<file path="config.mk">
export PLATFORM = ihp-sg13g2
export DESIGN_NAME = sram_arbiter
export DESIGN_NICKNAME = d
export VERILOG_FILES = /design/src/rtl/sram_arbiter.sv
export SDC_FILE = /design/constraint.sdc
export NUM_CORES = 1
export LEC_CHECK = 0
export ABC_AREA = 1
export BUFFER_PORTS_ARGS = -buffer_cell sg13g2_buf_2
export CORE_MARGIN = 20
export CORE_UTILIZATION = 30
export CTS_CLUSTER_DIAMETER = 200
export DETAILED_ROUTE_END_ITERATION = 10
export MAX_ROUTING_LAYER = Metal4
export PLACE_DENSITY = 0.63
export SKIP_CTS_REPAIR_TIMING = 1
export SLEW_MARGIN = 15
export SYNTH_ARGS = -nofsm -noshare
export SYNTH_HDL_FRONTEND = slang
export SYNTH_SLANG_ARGS = --single-unit
</file>
<file path="constraint.sdc">
create_clock -name CLOCK -period 2.1 [get_ports CLOCK]
set_input_delay 0.21 -clock CLOCK [delete_from_list [all_inputs] [get_ports CLOCK]]
set_output_delay 0.21 -clock CLOCK [all_outputs]
set_load 0.02 [all_outputs]
</file>
<file path="src/rtl/sram_arbiter.sv">
// -----------------------------------------------------------------------------
// sram_arbiter
// Owns the external 512Kx8 SRAM and shares it between the acquisition write
// port, the MCU write port and the MCU read port (fixed priority
// ACQ > MCU_WR > MCU_RD). Sequences OE/WE/data-bus timing, keeps the
// auto-incrementing, saturating address counter and reports EMPTY/FULL/BUSY.
//
// Ports:
//   CLOCK, RESET_n              master clock, asynchronous active-low reset
//   ACQ_WR_REQ/DATA/ACK         acquisition write port (level req, pulse ack)
//   MCU_WR_REQ/DATA/ACK         MCU write port (level req, pulse ack)
//   MCU_RD_REQ/DATA/ACK         MCU read port; data valid from the ack cycle
//   ADDR_LOAD, ADDR_LOAD_VAL    one-cycle address load strobe and value
//   SRAM_A, SRAM_DQ_OUT,
//   SRAM_DQ_IN, SRAM_DQ_OE,
//   SRAM_WE_n, SRAM_OE_n        SRAM pin-side signals
//   EMPTY, FULL, BUSY           status bits
//   DROP_COUNT                  dropped acquisition writes (optional)
//
// Optional feature macro: SRAM_ARB_DROP_COUNT_EN
//   defined   -> DROP_COUNT is an 8-bit saturating count of dropped writes
//   undefined -> DROP_COUNT is tied to zero
// -----------------------------------------------------------------------------
module sram_arbiter #(
  parameter int ADDR_WIDTH = 19,
  parameter int DATA_WIDTH = 8,
  parameter int WE_CYCLES  = 1
) (
  input  logic                  CLOCK,
  input  logic                  RESET_n,
  input  logic                  ACQ_WR_REQ,
  input  logic [DATA_WIDTH-1:0] ACQ_WR_DATA,
  output logic                  ACQ_WR_ACK,
  input  logic                  MCU_WR_REQ,
  input  logic [DATA_WIDTH-1:0] MCU_WR_DATA,
  output logic                  MCU_WR_ACK,
  input  logic                  MCU_RD_REQ,
  output logic [DATA_WIDTH-1:0] MCU_RD_DATA,
  output logic                  MCU_RD_ACK,
  input  logic                  ADDR_LOAD,
  input  logic [ADDR_WIDTH-1:0] ADDR_LOAD_VAL,
  output logic [ADDR_WIDTH-1:0] SRAM_A,
  output logic [DATA_WIDTH-1:0] SRAM_DQ_OUT,
  input  logic [DATA_WIDTH-1:0] SRAM_DQ_IN,
  output logic                  SRAM_DQ_OE,
  output logic                  SRAM_WE_n,
  output logic                  SRAM_OE_n,
  output logic                  EMPTY,
  output logic                  FULL,
  output logic                  BUSY,
  output logic [7:0]            DROP_COUNT
);

  typedef enum logic [2:0] {
    ST_IDLE     = 3'd0,
    ST_RD_WAIT  = 3'd1,
    ST_WR_TURN  = 3'd2,
    ST_WR_PULSE = 3'd3,
    ST_WR_END   = 3'd4
  } state_t;

  localparam logic [3:0]            WE_LAST  = 4'(WE_CYCLES - 1);
  localparam logic [ADDR_WIDTH-1:0] ADDR_MAX = {ADDR_WIDTH{1'b1}};
  localparam logic [ADDR_WIDTH-1:0] ADDR_ONE = {{(ADDR_WIDTH-1){1'b0}}, 1'b1};

  state_t                  state_r;
  logic [3:0]              we_cnt_r;
  logic                    src_acq_r;   // current write belongs to the acquisition port
  logic                    drop_r;      // current acquisition write is dropped
  logic                    top_used_r;  // top location already consumed by an access
  logic                    pend_r;
  logic [ADDR_WIDTH-1:0]   pend_val_r;
  logic                    ack_edge_s;
  logic                    apply_s;
  logic [ADDR_WIDTH-1:0]   load_val_s;

  assign EMPTY = (SRAM_A == {ADDR_WIDTH{1'b0}});
  assign FULL  = (SRAM_A == ADDR_MAX);

  // The clock edge on which a transaction acks is also where its increment
  // happens; a load (fresh or pending) replaces the increment there, and a
  // load arriving during WR_END is applied on the way back to IDLE.
  assign ack_edge_s = (state_r == ST_RD_WAIT) ||
                      ((state_r == ST_WR_PULSE) && (we_cnt_r == WE_LAST));
  assign apply_s    = ((state_r == ST_IDLE) && ADDR_LOAD) ||
                      ((ack_edge_s || (state_r == ST_WR_END)) && (ADDR_LOAD || pend_r));
  assign load_val_s = ADDR_LOAD ? ADDR_LOAD_VAL : pend_val_r;

  // Arbitration FSM, address counter and all registered SRAM-side outputs.
  always_ff @(posedge CLOCK or negedge RESET_n) begin
    if (!RESET_n) begin
      state_r     <= ST_IDLE;
      we_cnt_r    <= 4'd0;
      src_acq_r   <= 1'b0;
      drop_r      <= 1'b0;
      top_used_r  <= 1'b0;
      pend_r      <= 1'b0;
      pend_val_r  <= {ADDR_WIDTH{1'b0}};
      SRAM_A      <= {ADDR_WIDTH{1'b0}};
      SRAM_DQ_OUT <= {DATA_WIDTH{1'b0}};
      SRAM_DQ_OE  <= 1'b0;
      SRAM_WE_n   <= 1'b1;
      SRAM_OE_n   <= 1'b0;
      MCU_RD_DATA <= {DATA_WIDTH{1'b0}};
      ACQ_WR_ACK  <= 1'b0;
      MCU_WR_ACK  <= 1'b0;
      MCU_RD_ACK  <= 1'b0;
      BUSY        <= 1'b0;
    end else begin
      ACQ_WR_ACK <= 1'b0;
      MCU_WR_ACK <= 1'b0;
      MCU_RD_ACK <= 1'b0;

      if (apply_s) begin
        SRAM_A <= load_val_s;
        pend_r <= 1'b0;
      end else if (ADDR_LOAD) begin
        pend_r     <= 1'b1;
        pend_val_r <= ADDR_LOAD_VAL;
      end

      // FULL marks the last location rather than past-the-end: the top
      // location is still accessed once, after which acquisition writes drop.
      if (apply_s) begin
        top_used_r <= 1'b0;
      end else if (ack_edge_s && FULL) begin
        top_used_r <= 1'b1;
      end

      case (state_r)
        ST_IDLE: begin
          if (ADDR_LOAD) begin
            state_r <= ST_IDLE;   // load goes first, request waits a cycle
          end else if (ACQ_WR_REQ) begin
            state_r     <= ST_WR_TURN;
            src_acq_r   <= 1'b1;
            drop_r      <= top_used_r;
            SRAM_DQ_OUT <= ACQ_WR_DATA;
            SRAM_OE_n   <= 1'b1;
            BUSY        <= 1'b1;
          end else if (MCU_WR_REQ) begin
            state_r     <= ST_WR_TURN;
            src_acq_r   <= 1'b0;
            drop_r      <= 1'b0;
            SRAM_DQ_OUT <= MCU_WR_DATA;
            SRAM_OE_n   <= 1'b1;
            BUSY        <= 1'b1;
          end else if (MCU_RD_REQ) begin
            state_r <= ST_RD_WAIT;
            BUSY    <= 1'b1;
          end else begin
            state_r <= ST_IDLE;
          end
        end
        ST_RD_WAIT: begin
          state_r     <= ST_IDLE;
          MCU_RD_DATA <= SRAM_DQ_IN;
          MCU_RD_ACK  <= 1'b1;
          BUSY        <= 1'b0;
          if (!apply_s && !FULL) SRAM_A <= SRAM_A + ADDR_ONE;
        end
        ST_WR_TURN: begin
          state_r    <= ST_WR_PULSE;
          SRAM_DQ_OE <= 1'b1;
          SRAM_WE_n  <= drop_r;   // a dropped write never strobes WE
          we_cnt_r   <= 4'd0;
        end
        ST_WR_PULSE: begin
          if (we_cnt_r == WE_LAST) begin
            state_r   <= ST_WR_END;
            SRAM_WE_n <= 1'b1;
            if (src_acq_r) ACQ_WR_ACK <= 1'b1;
            else           MCU_WR_ACK <= 1'b1;
            if (!apply_s && !drop_r && !FULL) SRAM_A <= SRAM_A + ADDR_ONE;
          end else begin
            we_cnt_r <= we_cnt_r + 4'd1;
          end
        end
        ST_WR_END: begin
          state_r    <= ST_IDLE;
          SRAM_OE_n  <= 1'b0;
          SRAM_DQ_OE <= 1'b0;
          BUSY       <= 1'b0;
        end
        default: begin
          state_r    <= ST_IDLE;
          SRAM_WE_n  <= 1'b1;
          SRAM_OE_n  <= 1'b0;
          SRAM_DQ_OE <= 1'b0;
          BUSY       <= 1'b0;
        end
      endcase
    end
  end

`ifdef SRAM_ARB_DROP_COUNT_EN
  logic drop_inc_s;
  assign drop_inc_s = (state_r == ST_WR_PULSE) && (we_cnt_r == WE_LAST) && drop_r;

  // Saturating count of dropped acquisition writes; an applied load clears it.
  always_ff @(posedge CLOCK or negedge RESET_n) begin
    if (!RESET_n) begin
      DROP_COUNT <= 8'd0;
    end else if (apply_s) begin
      DROP_COUNT <= 8'd0;
    end else if (drop_inc_s && (DROP_COUNT != 8'd255)) begin
      DROP_COUNT <= DROP_COUNT + 8'd1;
    end
  end
`else
  assign DROP_COUNT = 8'd0;
`endif

endmodule
</file>
* After elaboration in Yosys (flattened, before gate mapping)
Index checks and enable logic that the tools add are counted.
** Storage, ports and cells
- Logic and storage cells :: 105
- Output and inout port bits :: 52
- Bits of input ports :: 49
- Bits in registers :: 72
** Operators by class
- Muxes and demuxes :: 42
- Bitwise gates (word level) :: 4
- $add $sub $neg :: 2
- Reductions and logical operators :: 30
- Equality and inequality tests :: 10
** Operators by type and width (count)
- 19-bit 2-to-1 mux :: 5
- 19-bit case mux with 2 select lines :: 1
- 1-bit 2-to-1 mux :: 23
- 19-bit by 1-bit adder with 19-bit output (second input constant) :: 1
- 19-bit == test (second input constant) :: 1
- 19-bit logical NOT :: 1
- 8-bit 2-to-1 mux :: 2
- 3-bit case mux with 3 select lines :: 1
- 3-bit AND reduction :: 3
- 3-bit OR reduction :: 3
- 4-bit case mux with 2 select lines :: 1
- 2-bit nonzero test :: 4
- 1-bit logical AND :: 7
- 3-bit by 2-bit == test with 1-bit output (second input constant) :: 2
- 2-bit 2-to-1 mux :: 3
- 1-bit case mux with 2 select lines :: 3
- 4-bit by 1-bit adder with 4-bit output (second input constant) :: 1
- 4-bit logical NOT :: 1
- 1-bit logical OR :: 4
- 4-bit 2-to-1 mux :: 1
- 2-bit != test (second input constant) :: 2
- 4-bit != test (second input constant) :: 1
- 1-bit inverter :: 4
- 2-bit AND reduction :: 2
- 9 further kinds :: 11

* Depth between registers and ports, before layout
Gate-level depths: netlist of run 1.
- Word-level depth :: 12
- Mapped depth :: 15
- Depth with buffers taken out :: 15

* Worst setup path before layout of run 1
No wires, ideal clock.
- Path type :: reg2reg
- Start :: reg SRAM_A[0]
- End :: reg SRAM_A[9]
- Period minus slack after synthesis :: 2.095 ns
- Required time :: 1.981 ns
- Slack :: 0.005 ns
- Stages on the path, launching flop included :: 14
- Library setup time :: 0.119 ns
- Buffers on the path :: 1
- Data arrival time :: 1.976 ns
- Cell sequence :: dfrbpq_1 nand2_2 nor3_2 nand4_1 nor3_2 nand4_1 nor3_2 nand3_1 nor2_2 nand3_1 nand2_2 buf_8 nand3_1 nand2_1
** On the way
- Longest elaborated chain between the ends :: 6
- Elaborated cells on any way between the ends :: 9
- Classes of those cells :: 1 x add/sub; 1 x eq/ne; 4 x mux; 3 x reduce/logical
** RTL lines
- from (decl) :: RTL line 42 : output logic [ADDR_WIDTH-1:0] SRAM_A,
- from (signal assigned) :: RTL line 99 : SRAM_A <= {ADDR_WIDTH{1'b0}};
- from (signal assigned) :: RTL line 115 : SRAM_A <= load_val_s;
- from (signal assigned) :: RTL line 160 : if (!apply_s && !FULL) SRAM_A <= SRAM_A + ADDR_ONE;
- branches (longest 5 deep; another with 19-bit by 1-bit adder with 19-bit output)
- 19-bit case mux with 2 select lines (*) :: RTL line 130 : case (state_r)
Every way passes the cells marked *.
A chain may end at the register's enable or synchronous reset.

* Worst setup path in the final report of run 1
- Start :: reg SRAM_A[0]
- End :: out FULL
** On the way
- Longest elaborated chain between the ends :: 1
** RTL lines
- 19-bit == test :: RTL line 78 : assign FULL = (SRAM_A == ADDR_MAX);
- to (decl) :: RTL line 49 : output logic FULL,
Every way passes these cells.

==> results of run 1 <==
cell usage after synthesis:
master	number	area share
sg13g2_buf_2	4	0.0053
sg13g2_inv_2	1	0.0011
sg13g2_nor2_1	15	0.016
sg13g2_a21oi_1	9	0.012
sg13g2_nor3_1	14	0.019
sg13g2_nand2_1	111	0.12
sg13g2_nand4_1	4	0.0064
sg13g2_inv_1	52	0.041
sg13g2_and4_1	1	0.0021
sg13g2_mux2_1	8	0.021
sg13g2_buf_8	2	0.0069
sg13g2_nand2b_1	18	0.024
sg13g2_tielo	1	0.0011
sg13g2_nand3_1	31	0.041
sg13g2_nand2_2	2	0.0032
sg13g2_buf_1	22	0.023
sg13g2_o21ai_1	68	0.090
sg13g2_a221oi_1	1	0.0021
sg13g2_nor2_2	1	0.0016
sg13g2_nor4_1	4	0.0064
sg13g2_xnor2_1	8	0.017
sg13g2_nor2b_1	16	0.021
sg13g2_dfrbpq_1	72	0.51
sg13g2_nor3_2	3	0.0071
worst max path at each step:
stage	cells past startpoint	startpoint	endpoint	slack [ns]
6_report	11	SRAM_A[0]$_DFF_PN0_	FULL	0.02
5_1_grt	11	SRAM_A[1]$_DFF_PN0_	FULL	-0.13
3_5_place_dp	14	SRAM_A[0]$_DFF_PN0_	SRAM_A[13]$_DFF_PN0_	0.05
3_3_place_gp	13	SRAM_A[0]$_DFF_PN0_	SRAM_A[3]$_DFF_PN0_	0.21
4_1_cts	11	SRAM_A[0]$_DFF_PN0_	FULL	-0.1
2_1_floorplan	13	SRAM_A[0]$_DFF_PN0_	SRAM_A[9]$_DFF_PN0_	0.005
per-layer routing:
| layer | GRT usage | wire [µm] | vias to the layer above |
|---|---|---|---|
| Metal5 | - | 0 | - |
| Metal4 | 0.0006161 | 383 | 0 |
| Metal3 | 0.08461 | 6460 | 54 |
| Metal2 | 0.1423 | 7987 | 1524 |
| Metal1 | - | - | 1859 |
critical path, stage by stage, from the launching register on:
cell and delay, ns:
sg13g2_dfrbpq_2 0.19, sg13g2_nand2_2 0.06, sg13g2_nor3_2 0.14, sg13g2_nand4_1 0.16, sg13g2_nor3_2 0.13, sg13g2_nand4_1 0.15, sg13g2_nor3_2 0.15, sg13g2_nand4_1 0.15
sg13g2_nor3_1 0.13, sg13g2_buf_2 0.14, sg13g2_buf_8 0.09, sg13g2_buf_8 0.07
layout make-up:
cell class | count | area (µm²)
clock buffer | 17 | 749.3
clock inverter | 8 | 43.55
fill | 1437 | 13440
inverter | 53 | 292.1
multi-input combinational | 314 | 2792
sequential | 72 | 3533
tie | 8 | 58.06
timing repair buffer | 152 | 1306
through the flow:
stage | total power [µW] | instance area [µm²] | hold slack, ns
after floorplan | 4145 | 6907 | 0.2321
after global placement | 4767 | 7845 | 0.2408
after detailed placement | 4821 | 7845 | 0.2425
after CTS | 6469 | 8638 | 0.08735
after global routing | 6789 | 8774 | 0.08074
final | 6433 | 8774 | 0.1039
where the power goes:
group          switching, µW  internal, µW
Combinational           1130           728
Sequential               238          2710
Clock                    474          1150
registers in the layout, summed over array words and instances, names as in the netlist, 3 cells and up:
register and cells:
MCU_RD_DATA 8, SRAM_A 19, SRAM_DQ_OUT 8, pend_val_r 19, state_r 3, we_cnt_r 4
placed cells by master (no fill, tap or decap), types with 9 or more instances in the layout:
master,count
sg13g2_o21ai_1,68
sg13g2_nor2_1,15
sg13g2_buf_16,16
sg13g2_a21oi_1,9
sg13g2_buf_2,94
sg13g2_nand2b_1,18
sg13g2_nor3_1,14
sg13g2_dfrbpq_1,69
sg13g2_inv_1,59
sg13g2_buf_1,56
sg13g2_nand2_1,110
sg13g2_nand3_1,31
sg13g2_nor2b_1,16
cells by family (layout without fill, tap and decap cells):
group                  count (synthesis)  in the layout  synth area share
AND/OR/NAND/NOR                      220            220            0.2646
multiplexers                           8              8           0.02117
buffers and inverters                 81            230           0.07780
AO/OA/AOI/OAI                         78             78            0.1040
flip-flops                            72             72            0.5144
XOR/XNOR                               8              8           0.01694
other                                  1              8          0.001058
==> impl_results.html, run 1 <==
<table>
<tr><th>Metric</th><th>Value</th></tr>
<tr><th colspan="2">Outcome</th></tr>
<tr><td>Status</td><td>complete, but fails checks</td></tr>
<tr><td>Violated checks</td><td>fanout limit</td></tr>
<tr><th colspan="2">Min path</th></tr>
<tr><td>Endpoint with the worst hold slack</td><td>MCU_RD_DATA[1]$_DFFE_PN0P_</td></tr>
<tr><td>Number of stages on the worst hold path</td><td>2</td></tr>
<tr><td>Kind of path behind the tightest hold check</td><td>in -&gt; reg</td></tr>
<tr><td>Worst Hold Launch</td><td>SRAM_DQ_IN[1]</td></tr>
<tr><th colspan="2">Worst setup path</th></tr>
<tr><td>Critical path fanouts, max</td><td>6</td></tr>
<tr><td>Worst R2R Start</td><td>SRAM_A[0]$_DFF_PN0_</td></tr>
<tr><td>Capturing point of the worst reg2reg path</td><td>SRAM_A[14]$_DFF_PN0_</td></tr>
<tr><td>Required arrival time at the worst endpoint</td><td>1.89 ns</td></tr>
<tr><td>Critical path startpoint category</td><td>register</td></tr>
<tr><td>Count of cells along the worst register-to-register path</td><td>14</td></tr>
<tr><td>Worst endpoint data arrival time</td><td>1.87 ns</td></tr>
<tr><td>Kind of end point of the critical path</td><td>output port</td></tr>
<tr><td>Type of the worst setup path</td><td>reg -&gt; out</td></tr>
<tr><td>Minimum setup slack among reg-to-reg paths</td><td>0.17 ns</td></tr>
<tr><th colspan="2">Pwr</th></tr>
<tr><td>Leakage Power</td><td>0.8862 µW</td></tr>
<tr><td>Max IR drop VDD</td><td>14.53 mV</td></tr>
<tr><td>Power density over the cells</td><td>733.2 nW/µm²</td></tr>
<tr><th colspan="2">Final layout</th></tr>
<tr><td>Final Util</td><td>0.3949</td></tr>
<tr><td>Antenna Diode Count</td><td>0</td></tr>
<tr><td>Layout cell share with drive strength beyond 1</td><td>0.2003</td></tr>
<tr><td>NumNets Final</td><td>667</td></tr>
<tr><td>Layout area overhead</td><td>27.97%</td></tr>
<tr><td>Count of non-filler cells in the finished layout</td><td>624</td></tr>
<tr><th colspan="2">Clocking</th></tr>
<tr><td>Worst-case clock buffer depth</td><td>2</td></tr>
<tr><td>Clock Sinks</td><td>72</td></tr>
<tr><td>Clock latency of the later-clocked register in the worst-skew pair</td><td>0.30 ns</td></tr>
<tr><td>Number of clock buffers inserted by TritonCTS</td><td>17</td></tr>
<tr><td>TritonCTS clock tree</td><td>built</td></tr>
<tr><td>Buffer type at the clock tree root</td><td>sg13g2_buf_8</td></tr>
<tr><td>CTS H-tree depth</td><td>4</td></tr>
<tr><td>Clock transition at path regs</td><td>0.03 ns</td></tr>
<tr><th colspan="2">Route</th></tr>
<tr><td>Via total after detailed routing</td><td>3437</td></tr>
<tr><td>DRT Pass-1 Iters</td><td>4</td></tr>
<tr><td>DRT Wirelength</td><td>14.83 mm</td></tr>
<tr><td>Wire per inst</td><td>23.77 µm</td></tr>
<tr><td>Total DRC errors in the routed layout</td><td>0</td></tr>
<tr><td>Iteration-0 DRC Markers</td><td>145</td></tr>
<tr><td>Per-cell via count in the routed design</td><td>5.508</td></tr>
<tr><td>Detail Route Antenna Nets</td><td>0</td></tr>
<tr><th colspan="2">Timing</th></tr>
<tr><td>Fraction of the cycle the final worst path needs</td><td>0.9891</td></tr>
<tr><td>Post-route minimum period</td><td>2.077 ns</td></tr>
<tr><td>Final-report hold violation count</td><td>0</td></tr>
<tr><td>Actual slew at the worst max-slew pin</td><td>0.3302 ns</td></tr>
<tr><td>Setup TNS</td><td>0 ns</td></tr>
<tr><td>Final slew viol count</td><td>0</td></tr>
<tr><td>Final setup skew</td><td>0.01048 ns</td></tr>
<tr><td>Max Clk Rate</td><td>481.5 MHz</td></tr>
<tr><td>Setup repair after global routing missed its margin</td><td>true</td></tr>
<tr><td>Total of endpoints with negative setup slack in the final report</td><td>0</td></tr>
<tr><td>Slack of the critical path</td><td>0.02294 ns</td></tr>
<tr><td>Slew HR</td><td>0.8683</td></tr>
<tr><td>Max-fanout violation count</td><td>1</td></tr>
<tr><th colspan="2">Placed design</th></tr>
<tr><td>Number of buffers inserted by port buffering</td><td>92</td></tr>
<tr><td>Total placed cells including tap cells</td><td>586</td></tr>
<tr><td>Half-perimeter wire length of the detailed placement result</td><td>12.06 mm</td></tr>
<tr><td>Final weighted congestion in routability-driven placement</td><td>0.6203</td></tr>
<tr><td>Minimum setup slack after placement</td><td>0.05035 ns</td></tr>
<tr><th colspan="2">Floorplan</th></tr>
<tr><td>Initial standard-cell utilization of the core</td><td>0.3086</td></tr>
<tr><td>Die X</td><td>191.2 µm</td></tr>
<tr><td>Die Area</td><td>36550 µm²</td></tr>
<tr><td>Num ports</td><td>101</td></tr>
<tr><td>Chip Height</td><td>191.2 µm</td></tr>
<tr><td>Area of the core region</td><td>22220 µm²</td></tr>
<tr><td>Well tap count</td><td>0</td></tr>
<tr><td>Cell Rows</td><td>39</td></tr>
<tr><th colspan="2">Yosys</th></tr>
<tr><td>Unique cell type count in the Yosys netlist</td><td>24</td></tr>
<tr><td>Mean instance size in the synthesized netlist</td><td>14.65 µm²</td></tr>
<tr><td>Post-synthesis cell count</td><td>468</td></tr>
<tr><td>Ys Warns</td><td>1</td></tr>
<tr><td>Sequential-to-total area share from yosys stat</td><td>0.5144</td></tr>
<tr><td>Flop and latch count out of synthesis</td><td>72</td></tr>
<tr><td>Synth Cell Area</td><td>6857 µm²</td></tr>
<tr><th colspan="2">Job</th></tr>
<tr><td>Number of maximum-capacitance constraint violations</td><td>0</td></tr>
<tr><th colspan="2">GRT</th></tr>
<tr><td>Vias in the first global route</td><td>3528</td></tr>
<tr><td>Gr usage total</td><td>0.07664</td></tr>
<tr><td>Largest net degree at the start of global routing</td><td>17</td></tr>
<tr><td>Total grt overflow</td><td>0</td></tr>
<tr><td>Number of antenna violations at the first check in global routing</td><td>0</td></tr>
<tr><td>Wire length of the first global-routing pass</td><td>22.77 mm</td></tr>
</table>
Note: power is estimated with default switching activity, not from simulation.
==> run 2, diff against run 1 <==
==> constraint.sdc (replaced) <==
create_clock -name CLOCK -period 2.1 [get_ports CLOCK]
set_input_delay 0 -clock CLOCK [delete_from_list [all_inputs] [get_ports CLOCK]]
set_output_delay 0 -clock CLOCK [all_outputs]
set_load 0.02 [all_outputs]
==> impl_results.html, run 2 (synthesis gave the netlist of run 1 again) <==
<table>
<tr><th>Metric</th><th>Value</th></tr>
<tr><th colspan="2">Min path</th></tr>
<tr><td>Number of stages on the worst hold path</td><td>5 (+3)</td></tr>
<tr><td>Kind of path behind the tightest hold check</td><td>in -&gt; reg</td></tr>
<tr><th colspan="2">Worst setup path</th></tr>
<tr><td>Worst endpoint data arrival time</td><td>2.16 ns (+0.29 ns)</td></tr>
<tr><td>Kind of end point of the critical path</td><td>register</td></tr>
<tr><td>Critical path fanouts, max</td><td>7 (+1)</td></tr>
<tr><td>Critical path startpoint category</td><td>register</td></tr>
<tr><td>Required arrival time at the worst endpoint</td><td>2.27 ns (+0.38 ns)</td></tr>
<tr><td>Count of cells along the worst register-to-register path</td><td>13 (-1)</td></tr>
<tr><td>Type of the worst setup path</td><td>reg -&gt; reg</td></tr>
<tr><th colspan="2">Outcome</th></tr>
<tr><td>Violated checks</td><td>hold timing, fanout limit</td></tr>
<tr><td>Status</td><td>complete, but fails checks</td></tr>
<tr><th colspan="2">Timing</th></tr>
<tr><td>Post-route minimum period</td><td>1.987 ns (-0.08964 ns)</td></tr>
<tr><td>Setup repair after global routing missed its margin</td><td>true</td></tr>
<tr><td>Final slew viol count</td><td>0 (unchanged)</td></tr>
<tr><td>Final setup skew</td><td>0.003298 ns (-0.007186 ns)</td></tr>
<tr><td>Actual slew at the worst max-slew pin</td><td>0.3510 ns (+0.02081 ns)</td></tr>
<tr><td>Max Clk Rate</td><td>503.2 MHz (+4.5%)</td></tr>
<tr><td>Max-fanout violation count</td><td>1 (unchanged)</td></tr>
<tr><td>Hold WS</td><td>-0.01389 ns (-0.1178 ns)</td></tr>
<tr><td>Fraction of the cycle the final worst path needs</td><td>0.9464 (-0.04268)</td></tr>
<tr><td>Slew HR</td><td>0.8600 (-0.008297)</td></tr>
<tr><td>Total of endpoints with negative setup slack in the final report</td><td>0 (unchanged)</td></tr>
<tr><td>Final-report hold violation count</td><td>4 (+4)</td></tr>
<tr><th colspan="2">Floorplan</th></tr>
<tr><td>Area of the core region</td><td>22220 µm² (unchanged)</td></tr>
<tr><td>Num ports</td><td>101 (unchanged)</td></tr>
<tr><td>Well tap count</td><td>0 (unchanged)</td></tr>
<tr><td>Initial standard-cell utilization of the core</td><td>0.3086 (unchanged)</td></tr>
<tr><td>Die X</td><td>191.2 µm (unchanged)</td></tr>
<tr><td>Die Area</td><td>36550 µm² (unchanged)</td></tr>
<tr><td>Chip Height</td><td>191.2 µm (unchanged)</td></tr>
<tr><td>Cell Rows</td><td>39 (unchanged)</td></tr>
<tr><th colspan="2">Placed design</th></tr>
<tr><td>Half-perimeter wire length of the detailed placement result</td><td>12.12 mm (+0.46%)</td></tr>
<tr><td>Number of buffers inserted by port buffering</td><td>92 (unchanged)</td></tr>
<tr><td>Total placed cells including tap cells</td><td>585 (-0.17%)</td></tr>
<tr><td>Final weighted congestion in routability-driven placement</td><td>0.6232 (+0.47%)</td></tr>
<tr><td>Placement Cell Area</td><td>7887 µm² (+0.53%)</td></tr>
<tr><th colspan="2">Pwr</th></tr>
<tr><td>Leakage Power</td><td>0.8723 µW (-1.6%)</td></tr>
<tr><td>Power density over the cells</td><td>707.1 nW/µm² (-3.6%)</td></tr>
<tr><td>Max IR drop VDD</td><td>12.01 mV (-17%)</td></tr>
<tr><th colspan="2">Clocking</th></tr>
<tr><td>Clock latency of the later-clocked register in the worst-skew pair</td><td>0.29 ns (about the same)</td></tr>
<tr><td>Number of clock buffers inserted by TritonCTS</td><td>17 (unchanged)</td></tr>
<tr><td>Buffer type at the clock tree root</td><td>sg13g2_buf_8</td></tr>
<tr><td>TritonCTS clock tree</td><td>built</td></tr>
<tr><td>Clock transition at path regs</td><td>0.03 ns (about the same)</td></tr>
<tr><td>Clock Sinks</td><td>72 (unchanged)</td></tr>
<tr><td>Worst-case clock buffer depth</td><td>2 (unchanged)</td></tr>
<tr><td>CTS H-tree depth</td><td>4 (unchanged)</td></tr>
<tr><th colspan="2">Route</th></tr>
<tr><td>DRT Pass-1 Iters</td><td>4 (unchanged)</td></tr>
<tr><td>Via total after detailed routing</td><td>3667 (+6.7%)</td></tr>
<tr><td>DRT Wirelength</td><td>16.10 mm (+8.6%)</td></tr>
<tr><td>Wire per inst</td><td>24.39 µm (+2.6%)</td></tr>
<tr><td>Iteration-0 DRC Markers</td><td>171 (+18%)</td></tr>
<tr><td>Detail Route Antenna Nets</td><td>0 (unchanged)</td></tr>
<tr><td>Total DRC errors in the routed layout</td><td>0 (unchanged)</td></tr>
<tr><td>Per-cell via count in the routed design</td><td>5.556 (+0.87%)</td></tr>
<tr><th colspan="2">Final layout</th></tr>
<tr><td>Top Registers</td><td>SRAM_A (19), pend_val_r (19)</td></tr>
<tr><td>Most common cell after layout, fill and taps aside</td><td>sg13g2_nand2_1</td></tr>
<tr><td>Multi-input combinational cell area</td><td>2821 µm² (+1.0%)</td></tr>
<tr><td>Final Util</td><td>0.4221 (+0.02719)</td></tr>
<tr><td>Count of non-filler cells in the finished layout</td><td>660 (+5.8%)</td></tr>
<tr><td>Fill count</td><td>1349 (-6.1%)</td></tr>
<tr><td>Layout cell share with drive strength beyond 1</td><td>0.2045 (+0.004225)</td></tr>
<tr><td>Register cell area after layout</td><td>3531 µm² (about the same)</td></tr>
<tr><td>Antenna Diode Count</td><td>0 (unchanged)</td></tr>
<tr><td>Leading cell types in the layout, fill and taps excluded</td><td>sg13g2_nand2_1 (104), sg13g2_buf_2 (94), sg13g2_dfrbpq_1 (70)</td></tr>
<tr><td>NumNets Final</td><td>703 (+5.4%)</td></tr>
<tr><td>Finished Cell Area</td><td>9379 µm² (+6.9%)</td></tr>
<tr><td>Layout area overhead</td><td>36.78%</td></tr>
<tr><th colspan="2">GRT</th></tr>
<tr><td>Vias in the first global route</td><td>3592 (+1.8%)</td></tr>
<tr><td>Total grt overflow</td><td>0 (unchanged)</td></tr>
<tr><td>Gr usage total</td><td>0.07817 (+0.001532)</td></tr>
<tr><td>Wire length of the first global-routing pass</td><td>23.19 mm (+1.9%)</td></tr>
<tr><td>Largest net degree at the start of global routing</td><td>17 (unchanged)</td></tr>
<tr><td>Number of antenna violations at the first check in global routing</td><td>0 (unchanged)</td></tr>
<tr><th colspan="2">Job</th></tr>
<tr><td>Number of maximum-capacitance constraint violations</td><td>0 (unchanged)</td></tr>
</table>
run 2: cell count changes in the layout (fill, tap and decap cells not counted), sizes merged:
cell         change
dlygate4sd3     +26
buf             +10
run 2: worst max-delay path: stages, from the launching register on:
cell and delay [ns]:
sg13g2_dfrbpq_2 0.19, sg13g2_nand2_2 0.09, sg13g2_nor3_2 0.14, sg13g2_nand4_1 0.15, sg13g2_nor3_2 0.13, sg13g2_nand4_1 0.16, sg13g2_nor3_2 0.15, sg13g2_nand3_1 0.17
sg13g2_nor2_2 0.11, sg13g2_nand3_1 0.17, sg13g2_nand2_2 0.16, sg13g2_buf_8 0.11, sg13g2_nand3_1 0.10, sg13g2_nand2_2 0.05
run 2: final timing paths:
kind                                       start                          to  slack (ns)
setup / recovery             SRAM_A[0]$_DFF_PN0_        SRAM_A[16]$_DFF_PN0_        0.11
hold / removal                 ADDR_LOAD_VAL[18]  pend_val_r[18]$_DFFE_PN0N_       -0.01
setup reg to reg             SRAM_A[0]$_DFF_PN0_        SRAM_A[16]$_DFF_PN0_        0.11
hold reg to reg            src_acq_r$_DFFE_PN0P_        MCU_WR_ACK$_DFF_PN0_        0.24
max in group asynchronous                RESET_n       src_acq_r$_DFFE_PN0P_        1.01
min in group asynchronous                RESET_n        SRAM_A[11]$_DFF_PN0_        0.30
run 2: layout make-up:
cell class / count / area share
flip-flops and latches: 72 / 0.3765
multi-input cells: 314 / 0.3008
repair buffers: 188 / 0.2010
clock buffers: 17 / 0.07990
inverters: 53 / 0.03095
tie cells: 8 / 0.006191
clock inverters: 8 / 0.004643
run 2: stage by stage:
stage	power, µW	TNS (ns)	setup slack (ns)
final	6632	0	0.1126
after global routing	6985	-0.5132	-0.05192
after CTS	6566	-0.1360	-0.03750
after detailed placement	4905	0	0.002991
after global placement	4857	0	0.1523
after floorplan	4145	0	0.005242
run 2: metal layers:
layer | global-route usage | routed length (µm) | share of wire
Metal3 | 0.08812 | 6791 | 0.42
Metal4 | 0 | 374 | 0.023
Metal2 | 0.1434 | 8934 | 0.55
Metal5 | - | 0 | 0
run 2: power breakdown:
part	switching (µW)	internal (µW)	total, µW
sequential	237	2710	2940
combinational	1190	864	2060
clock	479	1150	1630
total	1910	4720	6630
